--- src/rtl/arb_pkg.sv ---
// Shared constants and state type for the
// four-way round-robin grant arbiter.
package arb_pkg;

   localparam int NUM_REQ = 4;
   localparam int IDX_W   = 2;
   localparam int TEN_W   = 8;

   typedef enum logic {
      IDLE,
      BUSY
   } state_t;

endpackage

--- src/rtl/rr_pick4.sv ---
// Rotating-priority search: first set req bit
// starting at (last+1) mod 4, wrapping upward.
module rr_pick4
   import arb_pkg::*;
(
   input  logic [NUM_REQ-1:0] req,
   input  logic [IDX_W-1:0]   last,
   output logic [NUM_REQ-1:0] win,
   output logic [IDX_W-1:0]   idx,
   output logic               any
);

   logic [IDX_W-1:0] cand;
   logic             found;

   // k = NUM_REQ wraps back onto last itself
   always_comb begin
      win   = '0;
      idx   = '0;
      cand  = '0;
      found = 1'b0;
      for (int k = 1; k <= NUM_REQ; k++) begin
         cand = last + IDX_W'(k);
         if (!found && req[cand]) begin
            found = 1'b1;
            idx   = cand;
         end
      end
      win[idx] = found;
      any      = found;
   end

endmodule

--- src/rtl/rr_arbiter_4.sv ---
// Four-way round-robin arbiter with bounded
// grant tenure and a timeout pulse on revoke.
module rr_arbiter_4
   import arb_pkg::*;
#(
   parameter int MAX_HOLD = 16
)
(
   input  logic               clk,
   input  logic               rst_n,
   input  logic [NUM_REQ-1:0] req,
   input  logic               done,
   output logic [NUM_REQ-1:0] gnt,
   output logic [IDX_W-1:0]   gnt_idx,
   output logic               gnt_valid,
   output logic               timeout
);

   localparam logic [TEN_W-1:0] LIMIT =
      TEN_W'(MAX_HOLD - 1);
   localparam logic [IDX_W-1:0] LAST_RST =
      IDX_W'(NUM_REQ - 1);

   state_t             state_q, state_d;
   logic [IDX_W-1:0]   last_q, last_d;
   logic [TEN_W-1:0]   ten_q, ten_d;
   logic [NUM_REQ-1:0] gnt_d;
   logic [IDX_W-1:0]   idx_d;
   logic               vld_d;
   logic               to_d;

   logic [NUM_REQ-1:0] pick_win;
   logic [IDX_W-1:0]   pick_idx;
   logic               pick_any;

   logic               rel_norm;
   logic               at_limit;

   rr_pick4 u_pick (
      .req  (req),
      .last (last_q),
      .win  (pick_win),
      .idx  (pick_idx),
      .any  (pick_any)
   );

   // holder's own release wins over the limit
   assign rel_norm = done | ~req[gnt_idx];
   assign at_limit = (ten_q == LIMIT);

   always_comb begin
      state_d = state_q;
      last_d  = last_q;
      ten_d   = ten_q;
      gnt_d   = gnt;
      idx_d   = gnt_idx;
      vld_d   = gnt_valid;
      to_d    = 1'b0;
      unique case (state_q)
         IDLE: begin
            if (pick_any) begin
               state_d = BUSY;
               gnt_d   = pick_win;
               idx_d   = pick_idx;
               vld_d   = 1'b1;
               last_d  = pick_idx;
               ten_d   = '0;
            end
         end
         BUSY: begin
            if (rel_norm || at_limit) begin
               state_d = IDLE;
               gnt_d   = '0;
               idx_d   = '0;
               vld_d   = 1'b0;
               to_d    = ~rel_norm;
            end else if (ten_q != '1) begin
               ten_d = ten_q + 1'b1;
            end
         end
         default: begin
            state_d = IDLE;
            gnt_d   = '0;
            idx_d   = '0;
            vld_d   = 1'b0;
         end
      endcase
   end

   always_ff @(posedge clk) begin
      if (!rst_n) begin
         state_q   <= IDLE;
         last_q    <= LAST_RST;
         ten_q     <= '0;
         gnt       <= '0;
         gnt_idx   <= '0;
         gnt_valid <= 1'b0;
         timeout   <= 1'b0;
      end else begin
         state_q   <= state_d;
         last_q    <= last_d;
         ten_q     <= ten_d;
         gnt       <= gnt_d;
         gnt_idx   <= idx_d;
         gnt_valid <= vld_d;
         timeout   <= to_d;
      end
   end

endmodule

--- config.mk ---
export PLATFORM = ihp-sg13g2
export DESIGN_NAME = rr_arbiter_4
export DESIGN_NICKNAME = d
export VERILOG_FILES = /design/src/rtl/arb_pkg.sv /design/src/rtl/rr_pick4.sv /design/src/rtl/rr_arbiter_4.sv
export SDC_FILE = /design/constraint.sdc
export NUM_CORES = 1
export LEC_CHECK = 0
export BUFFER_PORTS_ARGS = -buffer_cell sg13g2_buf_4
export CAP_MARGIN = 20
export CORE_UTILIZATION = 40
export DETAILED_ROUTE_END_ITERATION = 8
export PLACE_DENSITY = 0.6
export SYNTH_ARGS = -nofsm -noshare
export SYNTH_HDL_FRONTEND = slang
export SYNTH_HIERARCHICAL = 1
export SYNTH_SLANG_ARGS = --single-unit
--- constraint.sdc ---
create_clock -name clk -period 3.1 [get_ports clk]
set_input_delay 0.155 -clock clk [delete_from_list [all_inputs] [get_ports clk]]
set_output_delay 0.155 -clock clk [all_outputs]
set_load 0.005 [all_outputs]
# Word level (Yosys, flattened, before mapping)
# Cells that the tools add are included.
[op_classes]
addsub = 4
order_cmp = 7
eq_ne = 6
muxes = 36
bitwise = 5
reduce_logical = 12
[ops]
columns = ["cell", "count"]
rows = [
  ["8-bit two-way mux", 3],
  ["2-bit by 3-bit < comparator with 1-bit output (second input constant)", 6],
  ["8-bit case mux with 2 select lines", 1],
  ["1-bit two-way mux", 14],
  ["2-bit two-way mux", 6],
  ["1-bit binary-select mux with 2-bit select", 5],
  ["8-bit by 1-bit adder with 8-bit output (second input constant)", 1],
  ["8-bit by 4-bit == test with 1-bit output (second input constant)", 1],
  ["4-bit two-way mux", 2],
  ["8-bit != test (second input constant)", 1],
  ["4-bit case mux with 2 select lines", 1],
  ["3-bit AND reduction", 2],
  ["2-bit adder (second input constant)", 2],
  ["4-bit AND", 1],
  ["1-bit logical AND", 4],
  ["2-bit by 1-bit != test with 1-bit output (second input constant)", 2],
  ["2-bit != test (second input constant)", 2],
  ["1-bit case mux with 2 select lines", 2],
  ["2-bit case mux with 2 select lines", 1],
  ["2-bit AND reduction", 2],
  ["1-bit zero test", 3],
  ["1-bit NOT", 3],
  ["2-bit by 1-bit adder with 2-bit output (second input constant)", 1],
  ["1-bit demux with 2-bit select", 1],
  ["3 further kinds", 3],
]
[totals]
reg_bits = 19
input_bits = 7
wordCells = 77

# Longest topological paths before layout
# Gate-level depths: netlist of run 1.
[logic_depth]
ltp_word = 20
mapped_depth = 7
depth_no_buf = 5

# Cells and area by module
# The synthesis of run 1 kept the hierarchy.
[modules_own_cells]
columns = ["module", "n_inst", "cells_each", "area_each_um2"]
rows = [
  ["rr_arbiter_4", 1, 110, 1821.6],
  ["rr_pick4", 1, 34, 359.2],
]

# Worst setup path after synthesis of run 1
# Ideal clock, no wire load.
[synth_timing]
kind = "register to register"
startpoint = "register gnt_idx[0]"
endpoint = "register ten_q[0]"
setup_time_ns = 0.138
arrival_ns = 0.952
t_required_ns = 2.962
slack_ns = 2.010
path_stages_with_launch = 7
n_path_buf = 1
path_cell_list = "dfrbpq_1 -> mux2_1 -> a22oi_1 -> or2_1 -> buf_8 -> a21oi_2 -> a221oi_1"
[synth_via]
elab_chain_cells = 7
[synth_lines]
columns = ["item", "line_no", "rtl"]
rows = [
  ["start, declared", "rr_arbiter_4.sv:14", "output logic [IDX_W-1:0] gnt_idx,"],
  ["start signal, assigned", "rr_arbiter_4.sv:104", "gnt_idx <= idx_d;"],
  ["1-bit binary-select mux with 2-bit select", "rr_arbiter_4.sv:48", "assign rel_norm = done | ~req[gnt_idx];"],
  ["1-bit two-way mux (implied by the code)", "rr_arbiter_4.sv:48", ""],
  ["1-bit NOT", "rr_arbiter_4.sv:48", ""],
  ["1-bit OR", "rr_arbiter_4.sv:48", ""],
  ["1-bit logical OR", "rr_arbiter_4.sv:71", "if (rel_norm || at_limit) begin"],
  ["2-bit != test (no source line)", "-", ""],
  ["3-bit AND reduction (no source line)", "-", ""],
  ["end signal, assigned", "rr_arbiter_4.sv:102", "ten_q <= ten_d;"],
  ["end, declared", "rr_arbiter_4.sv:26", "logic [TEN_W-1:0] ten_q, ten_d;"],
]
# Every way passes these cells. The select of a mux whose other input is x is not followed.
# A chain may end at the register's enable or synchronous reset.

# Worst setup path after layout of run 1
[layout_timing]
startpoint = "register gnt_idx[0]"
endpoint = "register gnt_idx[0]"
[layout_via]
elab_chain_cells = 7
[layout_lines]
columns = ["item", "line_no"]
rows = [
  ["1-bit binary-select mux with 2-bit select", "rr_arbiter_4.sv:48"],
  ["1-bit two-way mux (implied by the code)", "rr_arbiter_4.sv:48"],
  ["1-bit NOT", "rr_arbiter_4.sv:48"],
  ["1-bit OR", "rr_arbiter_4.sv:48"],
  ["1-bit logical OR", "rr_arbiter_4.sv:71"],
  ["2-bit by 1-bit != test with 1-bit output (no source line)", "-"],
  ["2-bit AND reduction (no source line)", "-"],
]
# Every way passes these cells. The select of a mux whose other input is x is not followed.

==> results of run 1 <==
worst paths after layout:
path | start | end | slack, ns | cells after the start
worst min-delay path | rst_n | last_q[1] | 0.13 | 2
worst max register to register | gnt_idx[0] | gnt_idx[0] | 1.79 | 5
worst min register to register | ten_q[2] | ten_q[2] | 0.31 | 1
worst max-delay path | gnt_idx[0] | gnt_idx[0] | 1.79 | 5
registers in the layout, summed over array words and instances, names as in the netlist:
signal / cells
state_q: 1
ten_q: 8
last_q: 2
timeout: 1
gnt_idx: 2
gnt: 4
gnt_valid: 1
metal layers:
layer   vias to the layer above  wire (um)  global-route usage (%)
Metal5                        -          0                       0
Metal4                        0         86                       0
Metal3                       27       1800                    7.91
Metal2                      516       2040                    12.1
Metal1                      587          -                       -
placed cells by master (no fill, tap or decap), drive strengths merged:
cell type   n
buf        26
dfrbpq     19
tiehi      19
nand2      16
inv        15
a21oi      15
o21ai      11
nand3      11
a221oi      8
a21o        6
nor2        4
nand2b      4
nor3        4
nor2b       4
or4         4
a22oi       3
or2         3
mux2        3
and3        3
and2        2
and4        1
nor4        1
area by class of cell:
class / count / area [sq um] / area share [%]
Inverter: 14 / 78.0 / 3.07
Tie cell: 19 / 138 / 5.43
Clock inverter: 1 / 5.44 / 0.214
Sequential cell: 19 / 931 / 36.6
Timing Repair Buffer: 21 / 254 / 10.0
Multi-Input combinational cell: 103 / 1060 / 41.8
Clock buffer: 5 / 72.6 / 2.86
metrics by stage:
step           utilization (%)  instances  instance area (sq um)  hold WS (ns)  total power (W)
4_1_cts                   48.2        182                   2540         0.130         0.000547
3_5_place_dp              46.7        176                   2460         0.295         0.000430
3_3_place_gp              46.7        176                   2460         0.291         0.000428
2_1_floorplan                -        162                   2310         0.236         0.000407
6_report                  48.2        182                   2540         0.134         0.000544
5_1_grt                   48.2        182                   2540         0.127         0.000566
cells by family (layout without fill, tap and decap cells):
logic type,after synthesis,after routing
AND/OR/NAND/NOR,57,57
AO/OA/AOI/OAI,43,43
buffers and inverters,21,41
flip-flops,19,19
multiplexers,3,3
other,1,19
power by group through the flow:
stage,clock network (W),registers [W],logic [W]
floorplan,0,0.000355,0.0000526
global placement,0,0.000357,0.0000709
detailed placement,0,0.000358,0.0000716
CTS,0.000121,0.000354,0.0000722
global route,0.000131,0.000355,0.0000806
finish,0.000117,0.000354,0.0000722
==> results.toml, run 1 <==
[outcome]
status = "completed"

[worst_setup_path]
crit_type = "reg -> reg"
critical_path_arrival_ns = 1.37
start_kind = "flip-flop"
path_buf_inv = 0
cp_max_fo = 8
cpMaxStageDelayCell = "o21ai_1"
cp.required_ns = 3.16
crit_chain = "mux2_1 -> a22oi_1 -> o21ai_1 -> nand3_1 -> a21oi_1"
end_kind = "flip-flop"
cp_slowest_stage_delay_ns = 0.40
cp_top_family = "compound AO/OA/AOI/OAI gates"

[logic_synthesis]
synthFlopType = "dfrbpq_1"
ys_types = 30
ys_seq_area_share_pct = 42.7
synth_compound_gate_area_share_pct = 21.9
synth_comb_area_leader = "simple AND/OR/NAND/NOR gates"
synth_common_cells = "19 x dfrbpq_1, 16 x nand2_1, 13 x inv_1"
syn_area_sq_um = 2180
synthDominantCellAreaShare_pct = 42.7
synthCells = 144
yosysMostFrequentCell = "dfrbpq_1"
synth_area_leaders = "dfrbpq_1 43%, a221oi_1 5.3%, nand2_1 5.3%"
synthXorXnorAreaFrac_pct = 0
yosysTopAreaCell = "dfrbpq_1"
synthMuxAreaShare_pct = 2.58
yosysWarnings = 4
ys_ff_latch = 19
synth-simple-area-share_pct = 24.2
avgSynthCellArea_sq_um = 15.1

[detailed_routing]
drc = 0
drt_iter0_drc = 64
firstDrtPassIters = 4
drt_wl_total_um = 3930
drt-wirelength-per-cell_um = 21.6
final_antenna_net_count = 0
via_per_inst = 6.21
vias = 1130

[placed_design]
hpwl_um = 3010
place_congestion = 0.477
io_buffers = 14
dp_slack_ns = 1.79

[global_routing]
grtUsageTotal_pct = 4.86
grt_pass1_vias = 1131
grt_pass1_wl_um = 6440
antenna_found_initial = 0
grt_max_degree = 9
grt_overflow = 0

[floorplan]
die_h_um = 109
nWellTaps = 0
ioPinCount = 15
row_count = 19
die-area_sq_um = 11800
core-area_sq_um = 5270
start_util_pct = 41.3
die_x_um = 109

[sta]
rsz0062_at_grt = "false"
fmax_mhz = 765
period_share_pct = 42.2
skew_ns = 0.00431
hold_violations = 0
drv_fanout = 0
setup_tns_ns = 0
fin_ws_ns = 1.79
setup_violations = 0
relSlewSlack_pct = 83.7
slew_viol_final = 0
worst_slew_pin_slew_ns = 0.409
finalCriticalPeriod_ns = 1.31

[clock_tree]
cts_buffer_depth = 2
cts_hold_buf = 0
cts_setup_buffers = 0
cts_max_level = 2
insertion_delay_ns = 0.19
clk_pin_slew_ns = 0.04
numCtsBuffers = 5
post_cts_resize_count = 0
cts_tree = "done"
clockRootBuffer = "buf_4"
cts.sinks = 19

[cells_and_area]
nNetsFinal = 190
area_delta_synth_final_pct = 16.5
fill_cells = 329
diodes = 0
drive_above_1_share_pct = 15.4

[power]
p_comb_share_pct = 13.3
switching_share_pct = 19.5
p_per_area_nw_per_um2 = 214
switchingPower_w = 0.000106
vdd_drop_max_mv = 2.32
seqPwrFrac_pct = 65.2
clkPwrFrac_pct = 21.6
p_int_w = 0.000437
p_leak_nw = 180

[worst_hold_path]
min_path_type = "in -> reg"

[job]
max-cap-violations = 0
(Power assumes the default switching activity.)
==> run 2, diff against run 1 <==
Clock period 3.1 ns to 1.3 ns, I/O delays scaled along.
==> run 2 against run 1 <==
Compared with the run above: first-iteration DRC count increased by 53%; hold slack worse by 0.091 ns; die area unchanged; core utilization increased by 1.5 points; clock skew barely moved; setup slack got worse by 1.7 ns; clock-buffer cell count unchanged; non-clock buffer count rose by 7; sequential power up 140%; maximum frequency increased by 12%; cell area is 3.2% higher; critical path type unchanged.
==> results.toml, run 2 (synthesis results as in run 1) <==
[outcome]
status = "completed"

[cells_and_area]
top_register = "ten_q"
fin_util_pct = 49.7
mostFrequentLayoutCells = "19 x buf_4, 19 x tiehi, 18 x dfrbpq_1"
diodes = 0
nNetsFinal = 197
largest_reg_flops = 8
drive_above_1_share_pct = 18.0
area_delta_synth_final_pct = 20.2
reg.largest.list = "ten_q x8, gnt x4"

[global_routing]
grt_pass1_vias = 1081
grt_max_degree = 9
antenna_found_initial = 0
grtUsageTotal_pct = 4.89
grt_pass1_wl_um = 6540
grt_overflow = 0

[sta]
hold_slack_ns = 0.0431
rsz0062_at_grt = "false"
setup_violations = 0
worst_slew_pin_slew_ns = 0.234
finalCriticalPeriod_ns = 1.17
slew_viol_final = 0
relSlewSlack_pct = 90.7
setup_tns_ns = 0
skew_ns = 0.00478
drv_fanout = 0
period_share_pct = 90.0
hold_violations = 0
fmax_mhz = 855

[worst_setup_path]
cp_slowest_stage_delay_ns = 0.26
critical_path_arrival_ns = 1.22
cp_max_fo = 5
r2r_start = "gnt_idx[1]"
end_kind = "flip-flop"
crit_type = "reg -> reg"
cpMaxStageDelayCell = "or4_2"
start_kind = "flip-flop"
crit_chain = "nor2b_2 -> a22oi_1 -> buf_2 -> or4_2 -> a221oi_1"
reg2regPathDepth = 5
endpoint = "ten_q[3]"
r2r_setup_slack_ns = 0.13
crit_start = "gnt_idx[1]"
r2r-end = "ten_q[3]"
cp.required_ns = 1.35

[clock_tree]
cts_buffer_depth = 2
cts.sinks = 19
cts_max_level = 2
clk_pin_slew_ns = 0.04
insertion_delay_ns = 0.19
numCtsBuffers = 5
cts_tree = "done"
clockRootBuffer = "buf_4"

[placed_design]
hpwl_um = 3030
place_congestion = 0.474
io_buffers = 14

[floorplan]
die_x_um = 109
nWellTaps = 0
ioPinCount = 15
core-area_sq_um = 5270
start_util_pct = 41.3
die_h_um = 109
row_count = 19
die-area_sq_um = 11800

[power]
vdd_drop_max_mv = 5.18
fin_total_pwr_w = 0.00132
p_leak_nw = 176
p_per_area_nw_per_um2 = 503

[detailed_routing]
vias = 1133
drt_wl_total_um = 4080
final_antenna_net_count = 0
wl_metal2_um = 2100
drt_iter0_drc = 98
drc = 0
wl_metal3_um = 1860
firstDrtPassIters = 4
via_per_inst = 5.99
drt-wirelength-per-cell_um = 21.6
wl_metal4_um = 121

[worst_hold_path]
min_path_type = "in -> reg"

[job]
max-cap-violations = 0
-- run 2: changes by cell type in the layout (fill, tap and decap cells not counted), sizes merged --
cell  delta
buf      +7
-- run 2: cell type report --
cell class                      count  area (sq um)
Multi-Input combinational cell    103          1070
Inverter                           14          78.0
Tie cell                           19           138
Fill cell                         321          2650
Sequential cell                    19           933
Clock inverter                      1          5.44
Clock buffer                        5          72.6
Timing Repair Buffer               28           325
-- run 2: layer usage --
layer	share of wire (%)	GRT usage, %
Metal2	51	12.2
Metal4	3.0	0
Metal5	0	0
Metal3	46	7.91
-- run 2: worst min-delay path by stage --
stage	start	to	slack, ns	cells past startpoint
2_1_floorplan	rst_n	last_q[1]	0.15	1
3_3_place_gp	rst_n	last_q[1]	0.24	2
3_5_place_dp	rst_n	last_q[1]	0.23	2
4_1_cts	rst_n	last_q[1]	0.04	2
5_1_grt	rst_n	last_q[1]	0.04	2
6_report	rst_n	last_q[1]	0.04	2
-- run 2: per-stage QoR --
stage / instance area [sq um] / setup slack [ns] / std cells
2_1_floorplan: 2310 / 0.210 / 162
3_3_place_gp: 2490 / -0.00801 / 180
3_5_place_dp: 2490 / -0.0459 / 180
4_1_cts: 2590 / 0.0415 / 187
5_1_grt: 2620 / 0.0190 / 189
6_report: 2620 / 0.130 / 189
-- run 2: repair_timing --
action,4_1_cts,5_1_grt
setup endpoints to repair,6,5
resized for setup,0,4
pin swaps,1,2
hold buffers,0,0
setup buffers,1,2
-- run 2: power breakdown --
group / internal, W / switching [W] / total (W)
registers: 0.000824 / 0.0000198 / 0.000844
logic: 0.0000887 / 0.000103 / 0.000192
clock network: 0.000144 / 0.000140 / 0.000284
-- run 2: worst max-delay path, delay by kind of cell, from the launching register on --
family,cells,cell delay (ns)
simple gates,2,0.38
compound gates,2,0.30
flops,1,0.22
buf+inv,1,0.13
